This run uses the ASAP7 PDK with modified .lib files. The gates' delay, capacitance and power values were changed, so the results differ from those of the original ASAP7. The other PDK files (.lef, .gds, wire RC) are unchanged.

==> src/rtl/pu_stream_feeder.sv <==
// -----------------------------------------------------------------------------
// pu_stream_feeder
//   Feeds the input side of the 8-MAC processing unit for one output tile.
//   On an accepted start it reads K X-column words and K weight bytes from the
//   X/W buffers (addresses 0..K-1), registers the returned data once and
//   streams it to the PU on din_o/win_o qualified by valid_o. It also produces
//   the PU accumulate strobe (pu_clear_o), the PU result-latch strobe
//   (pu_done_o) and a tile completion pulse (done_o).
//
// Ports
//   clk_i       clock, rising edge
//   rstn_i      asynchronous active-low reset
//   start_i     tile start request, honoured only in IDLE
//   k_len_i     reduction length, sampled on an accepted start
//   x_rden_o    X buffer read enable
//   x_addr_o    X buffer read address
//   x_data_i    X buffer read data, one cycle after x_rden_o
//   w_rden_o    W buffer read enable
//   w_addr_o    W buffer read address
//   w_data_i    W buffer read data, one cycle after w_rden_o
//   en_o        PU enable (same as busy_o)
//   valid_o     PU valid, din_o/win_o meaningful
//   pu_clear_o  PU accumulate strobe (valid_o delayed by MAC_LAT)
//   pu_done_o   PU result-latch strobe, 1-cycle pulse
//   din_o       X word to the PU
//   win_o       weight to the PU
//   busy_o      high in every state other than IDLE
//   done_o      tile complete, 1-cycle pulse
// -----------------------------------------------------------------------------
module pu_stream_feeder #(
    parameter int unsigned DATA_WIDTH   = 8,
    parameter int unsigned WEIGHT_WIDTH = 8,
    parameter int unsigned MAC_NUM      = 8,
    parameter int unsigned ADDR_WIDTH   = 4,
    parameter int unsigned MAC_LAT      = 1
) (
    input  logic                            clk_i,
    input  logic                            rstn_i,
    input  logic                            start_i,
    input  logic [ADDR_WIDTH:0]             k_len_i,
    output logic                            x_rden_o,
    output logic [ADDR_WIDTH-1:0]           x_addr_o,
    input  logic [DATA_WIDTH*MAC_NUM-1:0]   x_data_i,
    output logic                            w_rden_o,
    output logic [ADDR_WIDTH-1:0]           w_addr_o,
    input  logic [WEIGHT_WIDTH-1:0]         w_data_i,
    output logic                            en_o,
    output logic                            valid_o,
    output logic                            pu_clear_o,
    output logic                            pu_done_o,
    output logic [DATA_WIDTH*MAC_NUM-1:0]   din_o,
    output logic [WEIGHT_WIDTH-1:0]         win_o,
    output logic                            busy_o,
    output logic                            done_o
);

    localparam int unsigned         K_MAX_I = 2 ** ADDR_WIDTH;
    localparam logic [ADDR_WIDTH:0] K_MAX   = K_MAX_I[ADDR_WIDTH:0];
    // every shift-register stage except the one driving pu_clear_o
    localparam logic [MAC_LAT-1:0]  SR_EARLY_MASK = {MAC_LAT{1'b1}} >> 1;

    typedef enum logic [1:0] {
        ST_IDLE  = 2'd0,
        ST_RUN   = 2'd1,
        ST_DRAIN = 2'd2,
        ST_FIN   = 2'd3
    } state_t;

    state_t                          r_state;
    state_t                          w_state_nxt;

    logic [ADDR_WIDTH:0]             r_k;
    logic [ADDR_WIDTH:0]             r_cnt;
    logic                            r_rden;
    logic [ADDR_WIDTH-1:0]           r_addr;
    logic                            r_rd_d1;
    logic                            r_valid;
    logic [DATA_WIDTH*MAC_NUM-1:0]   r_din;
    logic [WEIGHT_WIDTH-1:0]         r_win;
    logic [MAC_LAT-1:0]              r_clr_sr;
    logic                            r_pu_done;
    logic                            r_done;
    logic                            r_zero_pend;

    logic                            w_accept;
    logic                            w_last_rd;
    logic                            w_last_clr;
    logic                            w_pipe_early;
    logic [ADDR_WIDTH:0]             w_k_clamp;
    logic                            w_rden_nxt;
    logic                            w_pu_done_nxt;
    logic                            w_done_nxt;
    logic                            w_zero_nxt;
    logic                            w_busy;

    // A start is ignored while a zero-length completion is still pending or
    // being signalled, so a start coinciding with done_o is never taken.
    assign w_accept   = (r_state == ST_IDLE) && start_i && !r_done && !r_zero_pend;
    assign w_k_clamp  = (k_len_i > K_MAX) ? K_MAX : k_len_i;
    assign w_last_rd  = (r_cnt == (r_k - 1'b1));

    // Last accumulate strobe is on the PU when pu_clear_o is high and nothing
    // remains further up the read/data/valid/clear pipeline.
    assign w_pipe_early = r_rden || r_rd_d1 || r_valid || (|(r_clr_sr & SR_EARLY_MASK));
    assign w_last_clr   = r_clr_sr[MAC_LAT-1] && !w_pipe_early;

    // ---------------------------------------------------------------- state
    always_ff @(posedge clk_i or negedge rstn_i) begin
        if (!rstn_i) begin
            r_state <= ST_IDLE;
        end else begin
            r_state <= w_state_nxt;
        end
    end

    // ----------------------------------------------------------- next state
    always_comb begin
        w_state_nxt = r_state;
        case (r_state)
            ST_IDLE:  if (w_accept && (k_len_i != '0)) w_state_nxt = ST_RUN;
            ST_RUN:   if (w_last_rd)                   w_state_nxt = ST_DRAIN;
            ST_DRAIN: if (w_last_clr)                  w_state_nxt = ST_FIN;
            ST_FIN:   if (r_done)                      w_state_nxt = ST_IDLE;
            default:                                   w_state_nxt = ST_IDLE;
        endcase
    end

    // -------------------------------------------------------- output decode
    always_comb begin
        w_busy        = (r_state != ST_IDLE);
        w_rden_nxt    = (r_state == ST_RUN);
        w_pu_done_nxt = (r_state == ST_DRAIN) && w_last_clr;
        w_zero_nxt    = w_accept && (k_len_i == '0);
        // FIN is entered together with pu_done_o; done_o follows one cycle later
        w_done_nxt    = r_zero_pend || ((r_state == ST_FIN) && r_pu_done);
    end

    // ------------------------------------------------ control registers
    always_ff @(posedge clk_i or negedge rstn_i) begin
        if (!rstn_i) begin
            r_k         <= '0;
            r_cnt       <= '0;
            r_rden      <= 1'b0;
            r_addr      <= '0;
            r_pu_done   <= 1'b0;
            r_done      <= 1'b0;
            r_zero_pend <= 1'b0;
        end else begin
            if (w_accept) begin
                r_k   <= w_k_clamp;
                r_cnt <= '0;
            end else if (r_state == ST_RUN) begin
                r_cnt <= r_cnt + 1'b1;
            end
            r_rden      <= w_rden_nxt;
            r_addr      <= w_rden_nxt ? r_cnt[ADDR_WIDTH-1:0] : '0;
            r_pu_done   <= w_pu_done_nxt;
            r_done      <= w_done_nxt;
            r_zero_pend <= w_zero_nxt;
        end
    end

    // ------------------------------------------------------------ datapath
    // r_rd_d1 marks the cycle in which the buffers present the read data;
    // that data is captured once into din/win together with valid.
    always_ff @(posedge clk_i or negedge rstn_i) begin
        if (!rstn_i) begin
            r_rd_d1  <= 1'b0;
            r_valid  <= 1'b0;
            r_din    <= '0;
            r_win    <= '0;
            r_clr_sr <= '0;
        end else begin
            r_rd_d1  <= r_rden;
            r_valid  <= r_rd_d1;
            r_din    <= r_rd_d1 ? x_data_i : '0;
            r_win    <= r_rd_d1 ? w_data_i : '0;
            r_clr_sr <= MAC_LAT'({r_clr_sr, r_valid});
        end
    end

    assign x_rden_o   = r_rden;
    assign w_rden_o   = r_rden;
    assign x_addr_o   = r_addr;
    assign w_addr_o   = r_addr;
    assign valid_o    = r_valid;
    assign din_o      = r_din;
    assign win_o      = r_win;
    assign pu_clear_o = r_clr_sr[MAC_LAT-1];
    assign pu_done_o  = r_pu_done;
    assign done_o     = r_done;
    assign busy_o     = w_busy;
    assign en_o       = w_busy;

endmodule
==> config.mk <==
export PLATFORM = asap7
export DESIGN_NAME = pu_stream_feeder
export DESIGN_NICKNAME = d
export VERILOG_FILES = /design/src/rtl/pu_stream_feeder.sv
export SDC_FILE = /design/constraint.sdc
export NUM_CORES = 1
export LEC_CHECK = 0
export BUFFER_PORTS_ARGS = -buffer_cell BUFx2_ASAP7_75t_R
export CORE_UTILIZATION = 54
export CORNER = WC
export DETAILED_ROUTE_END_ITERATION = 8
export GPL_TIMING_DRIVEN = 0
export PLACE_DENSITY_LB_ADDON = 0.2
export SYNTH_ARGS = -nofsm -noshare
export SYNTH_HDL_FRONTEND = slang
export SYNTH_SLANG_ARGS = --single-unit
export TNS_END_PERCENT = 20
export WC_NLDM_LIB_FILES = /design/modified/asap7sc7p5t_AO_RVT_SS_nldm_211120.lib /design/modified/asap7sc7p5t_INVBUF_RVT_SS_nldm_220122.lib /design/modified/asap7sc7p5t_OA_RVT_SS_nldm_211120.lib /design/modified/asap7sc7p5t_SIMPLE_RVT_SS_nldm_211120.lib /design/modified/asap7sc7p5t_SEQ_RVT_SS_nldm_220123.lib
==> constraint.sdc <==
# times in ps, capacitances in fF
create_clock -name clk_i -period 870 [get_ports clk_i]
set_input_delay 43.5 -clock clk_i [delete_from_list [all_inputs] [get_ports clk_i]]
set_output_delay 43.5 -clock clk_i [all_outputs]
set_load 2 [all_outputs]
==> asap7_excerpts/config.mk <==
# Excerpt of asap7/config.mk
# A value set with ?= is a default, which the design's own settings replace.
export DONT_USE_CELLS          = *x1p*_ASAP7* *xp*_ASAP7*
export DONT_USE_CELLS          += SDF* ICG*
export MIN_ROUTING_LAYER       ?= M2
export MIN_CLK_ROUTING_LAYER   ?= M4
export MAX_ROUTING_LAYER       ?= M7
==> asap7_excerpts/tech.lef <==
# Excerpt of asap7/lef/asap7_tech_1x_201209.lef
LAYER M1
  TYPE ROUTING ;
  DIRECTION VERTICAL ;
  PITCH 0.036 ;
  WIDTH 0.018 ;
END M1
LAYER M2
  TYPE ROUTING ;
  DIRECTION HORIZONTAL ;
  WIDTH 0.018 ;
  PITCH 0.045 0.036 ;
END M2
LAYER M3
  TYPE ROUTING ;
  DIRECTION VERTICAL ;
  PITCH 0.036 ;
  WIDTH 0.018 ;
END M3
LAYER M4
  TYPE ROUTING ;
  DIRECTION HORIZONTAL ;
  PITCH 0.048 ;
  WIDTH 0.024 ;
END M4
LAYER M5
  TYPE ROUTING ;
  DIRECTION VERTICAL ;
  PITCH 0.048 ;
  WIDTH 0.024 ;
END M5
LAYER M6
  TYPE ROUTING ;
  DIRECTION HORIZONTAL ;
  PITCH 0.064 ;
  WIDTH 0.032 ;
END M6
LAYER M7
  TYPE ROUTING ;
  DIRECTION VERTICAL ;
  PITCH 0.064 ;
  WIDTH 0.032 ;
  TYPE ROUTING ;
  DIRECTION VERTICAL ;
END M7
# Excerpt of asap7/lef/asap7sc7p5t_28_R_1x_220121a.lef
SITE asap7sc7p5t
  CLASS CORE ;
  SIZE 0.054 BY 0.270 ;
END asap7sc7p5t
==> asap7_excerpts/setRC.tcl <==
# Excerpt of asap7/setRC.tcl
# kohm/um and fF/um, for estimates until the routed wires are extracted.
set_layer_rc -layer M2 -resistance 4.62311E-02 -capacitance 1.84542E-01
set_layer_rc -layer M3 -resistance 3.63251E-02 -capacitance 1.53955E-01
set_layer_rc -layer M4 -resistance 2.03083E-02 -capacitance 1.89434E-01
set_layer_rc -layer M5 -resistance 1.93005E-02 -capacitance 1.71593E-01
set_layer_rc -layer M6 -resistance 1.18619E-02 -capacitance 1.76146E-01
set_layer_rc -layer M7 -resistance 1.25311E-02 -capacitance 1.47030E-01
set_wire_rc -signal -resistance 3.23151E-02 -capacitance 1.73323E-01
set_wire_rc -clock -resistance 5.13971E-02 -capacitance 1.44549E-01
==> asap7_excerpts/modified/cells.lib <==
/* modified .lib (not the original values) */
/* Excerpt of the modified library that the flow read. Cells: for some kinds of gate, the type with
   the most instances after synthesis (run 1). It also covers part of the worst setup path after
   synthesis (run 1). Delay tables are given for some arcs of that path, cut to the rows and columns
   near its slews and loads. Where several tables fit an arc's edges, the slowest sets its delay;
   tables that set no delay on this path are left out. Further tables are examples, with their first
   few index points only. All files have the units and conditions of the first. Everything else is
   left out. */
/* /design/modified/asap7sc7p5t_AO_RVT_SS_nldm_211120.lib (modified) */
library (asap7sc7p5t_AO_RVT_SS_nldm_211120) {
  delay_model : table_lookup;
  capacitive_load_unit (1,ff);
  leakage_power_unit : "1pW";
  time_unit : "1ps";
  voltage_unit : "1V";
  nom_voltage : 0.63;
  lu_table_template (delay_template_7x7_x1) {
    variable_1 : input_net_transition;
    variable_2 : total_output_net_capacitance;
  }
  cell (AO21x1_ASAP7_75t_R) {
    area : 0.08748;
    leakage_power () {
      value : 2393.36;
    }
    pin (Y) {
      direction : output;
      function : "(A1 * A2) + (B)";
      max_capacitance : 46.08;
      timing () {
        related_pin : "A1";
        timing_sense : positive_unate;
        timing_type : combinational;
        cell_fall (delay_template_7x7_x1) {
          index_1 ("10, 20, 40");
          index_2 ("0.72, 1.44, 2.88");
          values ( \
            "42.5359, 48.9348, 59.7723", \
            "46.513, 52.8354, 63.714", \
            "54.7163, 61.0783, 71.9686" \
          );
        }
      }
    }
    pin (A1) {
      direction : input;
      capacitance : 0.45791;
    }
    pin (A2) {
      direction : input;
      capacitance : 0.470144;
    }
    pin (B) {
      direction : input;
      capacitance : 0.470935;
    }
  }
}
/* /design/modified/asap7sc7p5t_INVBUF_RVT_SS_nldm_220122.lib (modified) */
library (asap7sc7p5t_INVBUF_RVT_SS_nldm_211120) {
  lu_table_template (delay_template_7x7_x1) {
    variable_1 : input_net_transition;
    variable_2 : total_output_net_capacitance;
  }
  power_lut_template (power_template_7x7_x1) {
    variable_1 : input_transition_time;
    variable_2 : total_output_net_capacitance;
  }
  cell (BUFx2_ASAP7_75t_R) {
    area : 0.0729;
    leakage_power () {
      value : 2112.21;
    }
    pin (Y) {
      direction : output;
      function : "A";
      max_capacitance : 92.16;
      timing () {
        related_pin : "A";
        timing_sense : positive_unate;
        timing_type : combinational;
        cell_rise (delay_template_7x7_x1) {
          index_1 ("5, 10");
          index_2 ("1.44, 2.88, 5.76");
          values ( \
            "20.0138, 24.3579, 32.2796", \
            "21.5694, 25.933, 33.7732" \
          );
        }
      }
    }
    pin (A) {
      direction : input;
      capacitance : 0.460915;
    }
  }
  cell (INVx1_ASAP7_75t_R) {
    area : 0.04374;
    leakage_power () {
      value : 693.015;
    }
    pin (Y) {
      direction : output;
      function : "!A";
      max_capacitance : 46.08;
      timing () {
        related_pin : "A";
        timing_sense : negative_unate;
        timing_type : combinational;
        cell_rise (delay_template_7x7_x1) {
          index_1 ("5, 10");
          index_2 ("0.72, 1.44");
          values ( \
            "13.4136, 19.7415", \
            "15.8024, 22.1739" \
          );
        }
      }
      internal_power () {
        related_pin : "A";
        rise_power (power_template_7x7_x1) {
          index_1 ("5, 10");
          index_2 ("0.72, 1.44");
          values ( \
            "0.178334, 0.181087", \
            "0.173236, 0.17716" \
          );
        }
      }
    }
    pin (A) {
      direction : input;
      capacitance : 0.515102;
    }
  }
}
/* /design/modified/asap7sc7p5t_OA_RVT_SS_nldm_211120.lib (modified) */
library (asap7sc7p5t_OA_RVT_SS_nldm_211120) {
  lu_table_template (delay_template_7x7_x1) {
    variable_1 : input_net_transition;
    variable_2 : total_output_net_capacitance;
  }
  cell (OAI21x1_ASAP7_75t_R) {
    area : 0.11664;
    leakage_power () {
      value : 1622.83;
    }
    pin (Y) {
      direction : output;
      function : "(!A1 * !A2) + (!B)";
      max_capacitance : 46.08;
      timing () {
        related_pin : "A2";
        timing_sense : negative_unate;
        timing_type : combinational;
        cell_rise (delay_template_7x7_x1) {
          index_1 ("20, 40, 80");
          index_2 ("0.72, 1.44");
          values ( \
            "22.8847, 28.5053", \
            "27.8494, 34.2056", \
            "34.5138, 42.5308" \
          );
        }
      }
    }
    pin (A1) {
      direction : input;
      capacitance : 1.18248;
    }
    pin (A2) {
      direction : input;
      capacitance : 1.00552;
    }
    pin (B) {
      direction : input;
      capacitance : 1.34269;
    }
  }
}
/* /design/modified/asap7sc7p5t_SIMPLE_RVT_SS_nldm_211120.lib (modified) */
library (asap7sc7p5t_SIMPLE_RVT_SS_nldm_211120) {
  lu_table_template (delay_template_7x7_x1) {
    variable_1 : input_net_transition;
    variable_2 : total_output_net_capacitance;
  }
  power_lut_template (power_template_7x7_x1) {
    variable_1 : input_transition_time;
    variable_2 : total_output_net_capacitance;
  }
  cell (AND2x2_ASAP7_75t_R) {
    area : 0.08748;
    leakage_power () {
      value : 2710.15;
    }
    pin (Y) {
      direction : output;
      function : "(A * B)";
      max_capacitance : 92.16;
      timing () {
        related_pin : "A";
        timing_sense : positive_unate;
        timing_type : combinational;
        cell_rise (delay_template_7x7_x1) {
          index_1 ("5, 10");
          index_2 ("1.44, 2.88, 5.76");
          values ( \
            "31.1648, 37.4136, 48.4198", \
            "32.7352, 38.981, 49.9949" \
          );
        }
      }
      internal_power () {
        related_pin : "B";
        rise_power (power_template_7x7_x1) {
          index_1 ("5, 10");
          index_2 ("1.44, 2.88");
          values ( \
            "0.256869, 0.268061", \
            "0.253727, 0.264178" \
          );
        }
      }
    }
    pin (A) {
      direction : input;
      capacitance : 0.51462;
    }
    pin (B) {
      direction : input;
      capacitance : 0.563946;
    }
  }
  cell (NAND2x1_ASAP7_75t_R) {
    area : 0.08748;
    leakage_power () {
      value : 1172.88;
    }
    pin (Y) {
      direction : output;
      function : "(!A) + (!B)";
      max_capacitance : 46.08;
      timing () {
        related_pin : "A";
        timing_sense : negative_unate;
        timing_type : combinational;
        cell_rise (delay_template_7x7_x1) {
          index_1 ("5, 10");
          index_2 ("0.72, 1.44");
          values ( \
            "18.5683, 24.4561", \
            "20.6079, 26.5462" \
          );
        }
      }
    }
    pin (A) {
      direction : input;
      capacitance : 0.869405;
    }
    pin (B) {
      direction : input;
      capacitance : 0.868977;
    }
  }
  cell (NOR2x1_ASAP7_75t_R) {
    area : 0.08748;
    leakage_power () {
      value : 2001.74;
    }
    pin (Y) {
      direction : output;
      function : "(!A * !B)";
      max_capacitance : 46.08;
      timing () {
        related_pin : "A";
        timing_sense : negative_unate;
        timing_type : combinational;
        cell_rise (delay_template_7x7_x1) {
          index_1 ("5, 10, 20");
          index_2 ("0.72, 1.44, 2.88");
          values ( \
            "15.7575, 21.0121, 31.4067", \
            "17.6018, 22.8954, 33.3326", \
            "20.7945, 26.1276, 36.6284" \
          );
        }
      }
    }
    pin (A) {
      direction : input;
      capacitance : 0.883793;
    }
    pin (B) {
      direction : input;
      capacitance : 0.898315;
    }
  }
  cell (OR3x1_ASAP7_75t_R) {
    area : 0.08748;
    leakage_power () {
      value : 1369.98;
    }
    pin (Y) {
      direction : output;
      function : "(A) + (B) + (C)";
      max_capacitance : 46.08;
    }
    pin (A) {
      direction : input;
      capacitance : 0.483278;
    }
    pin (B) {
      direction : input;
      capacitance : 0.449595;
    }
    pin (C) {
      direction : input;
      capacitance : 0.450053;
    }
  }
  cell (OR4x1_ASAP7_75t_R) {
    area : 0.10206;
    pin (Y) {
      direction : output;
      function : "(A) + (B) + (C) + (D)";
      max_capacitance : 46.08;
      timing () {
        related_pin : "C";
        timing_sense : positive_unate;
        timing_type : combinational;
        cell_fall (delay_template_7x7_x1) {
          index_1 ("10, 20");
          index_2 ("1.44, 2.88");
          values ( \
            "56.1999, 65.1846", \
            "57.8568, 66.8444" \
          );
        }
      }
    }
    pin (A) {
      direction : input;
      capacitance : 0.487509;
    }
    pin (B) {
      direction : input;
      capacitance : 0.448694;
    }
    pin (C) {
      direction : input;
      capacitance : 0.445151;
    }
    pin (D) {
      direction : input;
      capacitance : 0.461952;
    }
  }
  cell (TIEHIx1_ASAP7_75t_R) {
    area : 0.04374;
    leakage_power () {
      value : 0.981812;
    }
    pin (H) {
      direction : output;
      function : "1";
    }
  }
  cell (XNOR2x1_ASAP7_75t_R) {
    area : 0.17496;
    leakage_power () {
      value : 5650.17;
    }
    pin (Y) {
      direction : output;
      function : "(A * B) + (!A * !B)";
      max_capacitance : 46.08;
      timing () {
        related_pin : "B";
        timing_sense : positive_unate;
        timing_type : combinational;
        when : "A";
        cell_fall (delay_template_7x7_x1) {
          index_1 ("40, 80, 160, 320");
          index_2 ("0.72, 1.44, 2.88");
          values ( \
            "47.0948, 51.7515, 60.2779", \
            "58.9487, 63.7234, 72.4843", \
            "74.9273, 80.0993, 89.0334", \
            "94.9327, 100.569, 110.056" \
          );
        }
      }
    }
    pin (A) {
      direction : input;
      capacitance : 1.53241;
    }
    pin (B) {
      direction : input;
      capacitance : 1.54211;
    }
  }
}
/* /design/modified/asap7sc7p5t_SEQ_RVT_SS_nldm_220123.lib (modified) */
library (asap7sc7p5t_SEQ_RVT_SS_nldm_220123) {
  lu_table_template (delay_template_7x7) {
    variable_1 : input_net_transition;
    variable_2 : total_output_net_capacitance;
  }
  power_lut_template (passive_power_template_7x1) {
    variable_1 : input_transition_time;
  }
  cell (DFFASRHQNx1_ASAP7_75t_R) {
    area : 0.37908;
    leakage_power () {
      value : 3203.51;
    }
    pin (QN) {
      direction : output;
      function : "IQN";
      max_capacitance : 46.08;
      timing () {
        related_pin : "CLK";
        timing_sense : non_unate;
        timing_type : rising_edge;
        cell_fall (delay_template_7x7) {
          index_1 ("5, 10");
          index_2 ("2.88, 5.76");
          values ( \
            "124.673, 149.333", \
            "126.9, 151.543" \
          );
        }
      }
    }
    pin (CLK) {
      direction : input;
      capacitance : 0.442662;
      internal_power () {
        when : "(!D * !RESETN * !SETN * !QN)";
        rise_power (passive_power_template_7x1) {
          index_1 ("5, 10");
          values ( \
            "0.210145, 0.208589" \
          );
        }
      }
    }
    pin (D) {
      direction : input;
      capacitance : 0.538367;
    }
    pin (RESETN) {
      direction : input;
      capacitance : 0.718106;
    }
    pin (SETN) {
      direction : input;
      capacitance : 1.04694;
    }
    ff (IQN,IQNN) {
      clear : "!SETN";
      clocked_on : "CLK";
      next_state : "!D";
      preset : "!RESETN";
    }
  }
}
(results with the modified .lib)
### Word-level counts from Yosys, hierarchy flattened

Index checks and enable logic that the tools add are counted.

| storage, ports and cells | value |
|---|---|
| flip-flop bits (word level) | 95 |

| operators by class | value |
|---|---|
| add/sub/neg operators | 2 |
| $lt $le $gt $ge | 1 |
| equality and inequality tests | 8 |
| mux-type cells | 11 |
| reduce and logical (&&, ||, !) cells | 20 |

Operator list:

| operator | number |
|---|---|
| 64-bit two-way mux | 1 |
| 5-bit two-way mux | 3 |
| 1-bit logical AND | 8 |
| 2-bit two-way mux | 4 |
| 8-bit two-way mux | 1 |
| 2-bit one-hot mux with 4 select lines | 1 |
| 2-bit inequality test, second input constant | 3 |
| 5-bit by 1-bit adder with 5-bit output, second input constant | 1 |
| 5-bit == test | 1 |
| 5-bit greater-than comparator, second input constant | 1 |
| 5-bit zero test | 1 |
| 5-bit nonzero test | 1 |
| 5-bit by 1-bit subtractor with 5-bit output, second input constant | 1 |
| 2-bit == test, second input constant | 2 |
| 4-bit two-way mux | 1 |
| 4-bit AND reduction | 1 |
| 2-bit nonzero test | 2 |
| 1-bit zero test | 3 |
| 1-bit logical OR | 3 |
| 2-bit by 1-bit == test with 1-bit output, second input constant | 1 |
| 2-bit zero test | 1 |
| 2-bit by 1-bit inequality test with 1-bit output, second input constant | 1 |

### Logic depth before layout (Yosys ltp)

Gate-level depths: netlist (run 1).

| logic depth | value |
|---|---|
| word-level depth | 7 |
| gate-level depth with buffers | 7 |

### Worst setup path before layout (run 1)

OpenSTA, ideal clock, no wires.

| timing | value |
|---|---|
| path type | register -> register |
| start point | register r_k[1] |
| end point | register r_state[1] |
| arrival time | 363.2 ps |
| setup slack | 459.7 ps |
| stages on the path, launching flop included | 6 |
| path through | DFFASRHQNx1 > XNOR2x1 > OR3x1 > AO21x1 > OR4x1 > OAI21x1 |

| between the ends | value |
|---|---|
| longest elaborated chain between the ends | 4 |

RTL lines:

| what | line | source |
|---|---|---|
| start: declaration | 72 | `logic [ADDR_WIDTH:0] r_k;` |
| start signal: assignment | 150 | `r_k <= w_k_clamp;` |
| 5-bit by 1-bit subtractor with 5-bit output | 100 | `assign w_last_rd = (r_cnt == (r_k - 1'b1));` |
| 5-bit == test | 100 |  |
| 2-bit inequality test (no source line) | n/a |  |
| 4-bit AND reduction (no source line) | n/a |  |
| end signal: assignment | 112 | `r_state <= w_state_nxt;` |
| end: declaration | 69 | `state_t r_state;` |

No other way between the ends.
A chain may end at the register's enable or synchronous reset.

### Worst setup path in the final report (run 1)

Ends and elaborated chain as after synthesis.

### Cells and area after synthesis (run 1), for the excerpt's cell types

Instances and area:

| cell | number | area of all instances (um^2) |
|---|---|---|
| DFFASRHQNx1 | 95 | 36.013 |
| INVx1 | 91 | 3.980 |
| AND2x2 | 73 | 6.386 |
| BUFx2 | 14 | 1.021 |
| AO21x1 | 11 | 0.962 |
| OR3x1 | 6 | 0.525 |
| NOR2x1 | 5 | 0.437 |
| XNOR2x1 | 4 | 0.700 |
| NAND2x1 | 3 | 0.262 |
| OAI21x1 | 2 | 0.233 |
| OR4x1 | 1 | 0.102 |
| TIEHIx1 | 1 | 0.044 |
| other types (16) | 33 | 3.776 |
| all cells | 339 | 54.442 |

### Worst setup path after synthesis (run 1), arc by arc

OpenSTA, ideal clock, no wires.

| launch | value |
|---|---|
| path type | register -> register |
| clock arrival at the launching flip-flop | 0.0 ps |

Arcs:

| cell | arc | transitions | slew at the input (ps) | output load (fF) | arc delay (ps) | arrival at the output (ps) |
|---|---|---|---|---|---|---|
| DFFASRHQNx1 | CLK->QN | rise->fall | 0.0 | 4.00 | 132.0 | 132.0 |
| XNOR2x1 | B->Y | fall->fall | 84.7 | 1.45 | 64.8 | 196.8 |
| OR3x1 | C->Y | fall->fall | 43.8 | 0.45 | 43.1 | 239.9 |
| AO21x1 | A1->Y | fall->fall | 15.9 | 0.45 | 42.5 | 282.4 |
| OR4x1 | C->Y | fall->fall | 17.5 | 1.47 | 57.7 | 340.0 |
| OAI21x1 | A2->Y | fall->rise | 27.1 | 0.54 | 23.2 | 363.2 |

| end of the path | value |
|---|---|
| arrival time | 363.2 ps |
| data required time | 822.9 ps |
| setup slack | 459.7 ps |

(results with the modified .lib)
==> results of run 1 <==
-- worst max-delay path by stage --
stage	from	to	slack (ps)	cells after the start
detailed placement	r_k[1]$_DFFE_PN0P_	r_state[1]$_DFFE_PN0P_	441	5
global route	r_k[1]$_DFFE_PN0P_	r_state[1]$_DFFE_PN0P_	420	5
CTS	r_k[1]$_DFFE_PN0P_	r_state[1]$_DFFE_PN0P_	429	5
finish	r_k[1]$_DFFE_PN0P_	r_state[1]$_DFFE_PN0P_	428	5
global placement	r_k[1]$_DFFE_PN0P_	r_state[1]$_DFFE_PN0P_	449	5
floorplan	r_k[1]$_DFFE_PN0P_	r_state[1]$_DFFE_PN0P_	460	5
-- layer usage --
metal | vias to the layer above | track usage, % | routed length [um]
M7 | - | 0 | 0
M6 | 0 | 0 | 0
M5 | 0 | 5.72 | 98
M4 | 103 | 6.24 | 212
M3 | 447 | 26.9 | 752
M2 | 2350 | 22.1 | 397
M1 | 1710 | - | -
-- cell families (layout without fill, tap and decap cells) --
| group | Yosys count | in the layout |
|---|---|---|
| buffers and inverters | 112 | 451 |
| other | 1 | 95 |
| XOR/XNOR | 7 | 7 |
| AO/OA/AOI/OAI | 18 | 18 |
| AND/OR/NAND/NOR | 106 | 106 |
| flip-flops | 95 | 95 |
-- cell usage in the layout (no fill, tap or decap), types with 3 or more instances in the layout --
| cell type | instances |
|---|---|
| INVx3 | 3 |
| TIEHIx1 | 95 |
| AO21x1 | 11 |
| INVx1 | 91 |
| BUFx2 | 344 |
| BUFx6f | 3 |
| NAND2x1 | 3 |
| AND3x1 | 12 |
| OR3x1 | 6 |
| XNOR2x1 | 4 |
| NOR2x1 | 5 |
| AND2x2 | 73 |
| DFFASRHQNx1 | 95 |
-- power breakdown --
part | leakage (nW) | internal [mW] | total [mW] | switching (mW)
combinational | 715 | 0.146 | 0.238 | 0.0913
sequential | 162 | 0.128 | 0.142 | 0.0141
clock | 16.8 | 0.0191 | 0.0517 | 0.0326
total | 894 | 0.293 | 0.432 | 0.138
-- state kept, by name, summed over array words and instances, names as in the netlist --
signal       count
r_cnt            5
done_o           1
pu_done_o        1
valid_o          1
w_rden_o         1
r_k              5
r_rd_d1          1
r_state          2
din_o           64
pu_clear_o       1
r_zero_pend      1
w_addr_o         4
win_o            8
-- timing repair --
item / CTS / global route
resized for setup: 0 / 0
hold buffers: 140 / 15
hold endpoints to repair: 120 / 26
-- critical path: stages, from the launching register on --
cell and delay (ps):
DFFASRHQNx1 161, XNOR2x1 69, OR3x1 44, AO21x1 44
OR4x1 61, OAI21x1 25
-- final cells by class --
type,instances,area [um2]
clock inverters,4,0.335
flip-flops and latches,95,36.0
well taps,72,2.10
fillers,326,10.9
repair buffers,325,24.4
plain buffers,18,1.72
inverters,94,4.20
tie cells,95,4.16
multi-input cells,131,12.5
clock buffers,10,0.773
==> impl_metrics.csv, run 1 <==
group,metric,value,unit
sta,finalMaxSlewViolations,0,
final_layout,utilization,88.7,%
final_layout,final_cells,844,
final_layout,diodes,0,
power_and_ir_drop,power-per-cell-area,5010,nW/um2
logic_synthesis,synth_comb_area_leader,"simple AND/OR/NAND/NOR gates",
logic_synthesis,synth_top_cell_by_area,"DFFASRHQNx1",
global_route,grt_max_degree,30,
placed_design,place.gp.congestion,0.571,
floorplan,rows,36,
setup_path,cp-start-kind,"flop",
power_and_ir_drop,ir_drop,2540,uV
placed_design,dp_hpwl,874,um
logic_synthesis,synth_cells,339,
setup_path,path_max_fanout,5,
hold_path,worstHoldStart,"x_data_i[16]",
sta,whs,13.1,ps
sta,hold_viol_final,0,
logic_synthesis,synth_compound_area_share,3.19,%
setup_path,crit_arrival,485,ps
drt,post_drt_via_cell_ratio,5.46,
sta,setup_tns,0,ps
setup_path,critPathKind,"flop to flop",
sta,fin_crit_sh,50.8,%
logic_synthesis,synth.most_common_cell,"DFFASRHQNx1",
logic_synthesis,syn_area,54.4,um2
setup_path,reg2reg_slack,428,ps
drt,drc,0,
clocking,root_buffer,"BUFx2",
clocking,htreeDepth,3,
sta,fin_crit,442,ps
setup_path,worstReg2RegStart,"r_k[1]$_DFFE_PN0P_",
setup_path,reg2reg_depth,5,
drt,dr.pass1.iters,4,
sta,setup_slack,428,ps
placed_design,place_inst,675,
final_layout,final_cell_area,86.2,um2
clocking,clock_sink_count,95,
setup_path,end_kind,"flop",
floorplan,core,97.1,um2
logic_synthesis,synth_area_leaders,"DFFASRHQNx1 (66%), AND2x2 (12%), INVx1 (7.3%)",
drt,initialDrtViolationCount,97,
global_route,track_usage,12.4,%
placed_design,placed_area,73.7,um2
logic_synthesis,synth_seq_area_share,66.1,%
clocking,cts_setup_buffers,0,
logic_synthesis,ys.flop_type,"DFFASRHQNx1",
clocking,clock_latency,81,ps
sta,rsz0062_at_grt,"false",
floorplan,die-area,145,um2
global_route,grt_pass1_wl,2280,um
logic_synthesis,synth-seq-cells,95,
global_route,grt-ovfl-total,0,
global_route,grt_pass1_vias,4681,
floorplan,die_w,12.0,um
sta,finalSetupViolations,0,
power_and_ir_drop,p_leak,894,nW
sta,clock_skew,8.93,ps
logic_synthesis,synth-simple-area-share,17.5,%
drt,ant_nets,0,
logic_synthesis,synth_area_per_cell,0.161,um2
logic_synthesis,synth_commonest_cells,"DFFASRHQNx1 (95), INVx1 (91), AND2x2 (73), BUFx2 (14), AND3x1 (12)",
logic_synthesis,yosys.area_share.xor_xnor,2.17,%
setup_path,required,913,ps
run,drv_cap,0,
setup_path,r2r-end,"r_state[1]$_DFFE_PN0P_",
logic_synthesis,synth-async-reset-ratio,100,%
placed_design,place_worst_setup_slack,441,ps
hold_path,hold_depth,4,
logic_synthesis,synthDistinctLibCells,28,
floorplan,start_util,56.1,%
final_layout,fin_nets,849,
logic_synthesis,synthDominantCellAreaShare,66.1,%
drt,wl,1460,um
sta,worst_pin_slew,168,ps
clocking,clkTransAtPathRegs,58,ps
final_layout,drive_above_1_share,57.1,%
clocking,cts_made_buffers,9,
run_status,status,"completed",
floorplan,die_h,12.0,um
clocking,cts_tree,"built",
drt,vias,4610,
sta,slew_headroom,47.5,%
sta,clock.fmax,2260,MHz
floorplan,ioPinCount,168,
drt,wl_per_cell,1.73,um
hold_path,hold_path_class,"input pin to flop",
clocking,clock_path_buffers,2,
hold_path,hold_end,"din_o[16]$_DFF_PN0_",
power_and_ir_drop,total_power,0.432,mW
placed_design,portBuffers,167,
logic_synthesis,synthAdderAreaFrac,0,%
final_layout,area_delta_synth_final,58.2,%
logic_synthesis,yosysWarnings,1,
No activity file was read; power rests on OpenSTA's default activity.
==> inputs of run 2 (changes only) <==
CORE_UTILIZATION = 50   (was 54)
clock period = 464 ps   (was 870 ps; I/O delays follow)
(results with the modified .lib)
==> impl_metrics.csv, run 2 (same netlist as run 1, synthesis figures left out) <==
group,metric,value,unit
run_status,status,"completed",
power_and_ir_drop,switchingPower,0.274,mW
final_layout,multiInputGateArea,12.5,um2
sta,fin_crit_sh,94.9,%
placed_design,dp_hpwl,851,um
setup_path,path_max_fanout,5,
setup_path,critPathKind,"flop to flop",
placed_design,place_worst_setup_slack,35.9,ps
power_and_ir_drop,ir_drop,5690,uV
final_layout,largest_reg_flops,64,
setup_path,r2r-end,"r_state[1]$_DFFE_PN0P_",
floorplan,start_util,51.2,%
sta,clock.fmax,2270,MHz
setup_path,cp-start-kind,"flop",
final_layout,fillers,375,
clocking,cts_setup_buffers,0,
run,drv_cap,0,
global_route,grt-ovfl-total,0,
clocking,htreeDepth,3,
sta,setup_tns,0,ps
clocking,cts_resized,0,
clocking,cts_tree,"built",
setup_path,cp-startpoint,"r_k[1]$_DFFE_PN0P_",
clocking,root_buffer,"BUFx2",
floorplan,die_w,12.4,um
placed_design,portBuffers,167,
setup_path,required,510,ps
floorplan,die_h,12.4,um
floorplan,ioPinCount,168,
setup_path,reg2reg_slack,24,ps
setup_path,end_kind,"flop",
clocking,cts_hold_buf,142,
setup_path,worstReg2RegStart,"r_k[1]$_DFFE_PN0P_",
sta,hold_viol_final,0,
drt,wl_m3,871,um
power_and_ir_drop,p_int,0.614,mW
hold_path,hold_path_class,"input pin to asynchronous set/reset pin",
power_and_ir_drop,switching_share,30.8,%
final_layout,final_cell_mix,"BUFx2 (422), DFFASRHQNx1 (95), TIEHIx1 (95)",
sta,fin_crit,440,ps
drt,ant_nets,0,
clocking,clock_sink_count,95,
global_route,track_usage,11.8,%
floorplan,die-area,155,um2
final_layout,drive_above_1_share,61.1,%
clocking,clock_latency,83,ps
drt,vias,5027,
power_and_ir_drop,power-per-cell-area,9680,nW/um2
sta,setup_slack,23.7,ps
power_and_ir_drop,p_comb_share,57.3,%
clocking,cts_made_buffers,9,
sta,finalMaxSlewViolations,0,
final_layout,area_delta_synth_final,68.8,%
floorplan,rows,38,
power_and_ir_drop,clockPowerShare,12.7,%
placed_design,place.gp.congestion,0.546,
power_and_ir_drop,power_frac_seq,30.0,%
final_layout,fin_nets,925,
clocking,clkTransAtPathRegs,60,ps
global_route,grt_pass1_vias,4618,
drt,post_drt_via_cell_ratio,5.43,
drt,drc,0,
sta,rsz0062_at_grt,"false",
clocking,clock_path_buffers,2,
drt,wl,1660,um
drt,m4_length,264,um
floorplan,core,106,um2
sta,finalSetupViolations,0,
drt,m2_length,426,um
setup_path,crit_arrival,486,ps
power_and_ir_drop,p_leak,1010,nW
sta,worst_pin_slew,175,ps
drt,initialDrtViolationCount,105,
final_layout,final_common_cell,"BUFx2",
final_layout,diodes,0,
setup_path,reg2reg_depth,5,
drt,wl_per_cell,1.79,um
global_route,grt_max_degree,39,
drt,dr.pass1.iters,3,
global_route,grt_pass1_wl,2230,um
sta,clock_skew,9.51,ps
sta,slew_headroom,45.3,%
final_layout,register_area,36.0,um2
## run 2: layout make-up
type,count,share of cell area (%)
Tap cell,76,2.41
Clock buffer,14,1.30
Clock inverter,2,0.190
Inverter,94,4.57
Multi-Input combinational cell,131,13.6
Buffer,18,1.87
Sequential cell,95,39.2
Tie cell,95,4.52
Timing Repair Buffer,401,32.4
## run 2: worst max-delay path by stage
stage | to | slack [ps] | cells past startpoint
global placement | r_state[1]$_DFFE_PN0P_ | 44 | 5
CTS | r_state[1]$_DFFE_PN0P_ | 25 | 5
global route | r_state[1]$_DFFE_PN0P_ | 12 | 5
finish | r_state[1]$_DFFE_PN0P_ | 24 | 5
floorplan | r_state[1]$_DFFE_PN0P_ | 54 | 5
detailed placement | r_state[1]$_DFFE_PN0P_ | 36 | 5
## run 2: per-stage QoR
stage	instance area, um2	total power [mW]	hold slack [ps]	util [%]	cells
after floorplan	58.6	0.558	-10.7	-	433
after global placement	72.9	0.677	52.3	68.6	676
after detailed placement	73.6	0.685	25.6	69.2	678
after CTS	85.3	0.843	-47.7	80.2	836
after global routing	91.9	0.915	-0.391	86.4	926
final	91.9	0.889	4.70	86.4	926
## run 2: power by group through the flow
stage	logic (mW)	clock network [mW]	registers, mW
2_1_floorplan	0.291	0	0.267
3_3_place_gp	0.408	0	0.269
3_5_place_dp	0.415	0	0.270
4_1_cts	0.468	0.110	0.265
5_1_grt	0.528	0.117	0.270
6_report	0.509	0.113	0.267
## run 2: critical path, cell delays in order (launching register included)
cell and delay [ps]:
DFFASRHQNx1 158, XNOR2x1 70, OR3x1 46, AO21x1 44, OR4x1 60, OAI21x1 24
## run 2: routing by layer
layer | GRT usage, % | part of all wire (%)
M7 | 0 | 0
M6 | 0 | 0
M5 | 5.04 | 5.9
M4 | 7.47 | 16
M3 | 25.7 | 52
M2 | 19.9 | 26
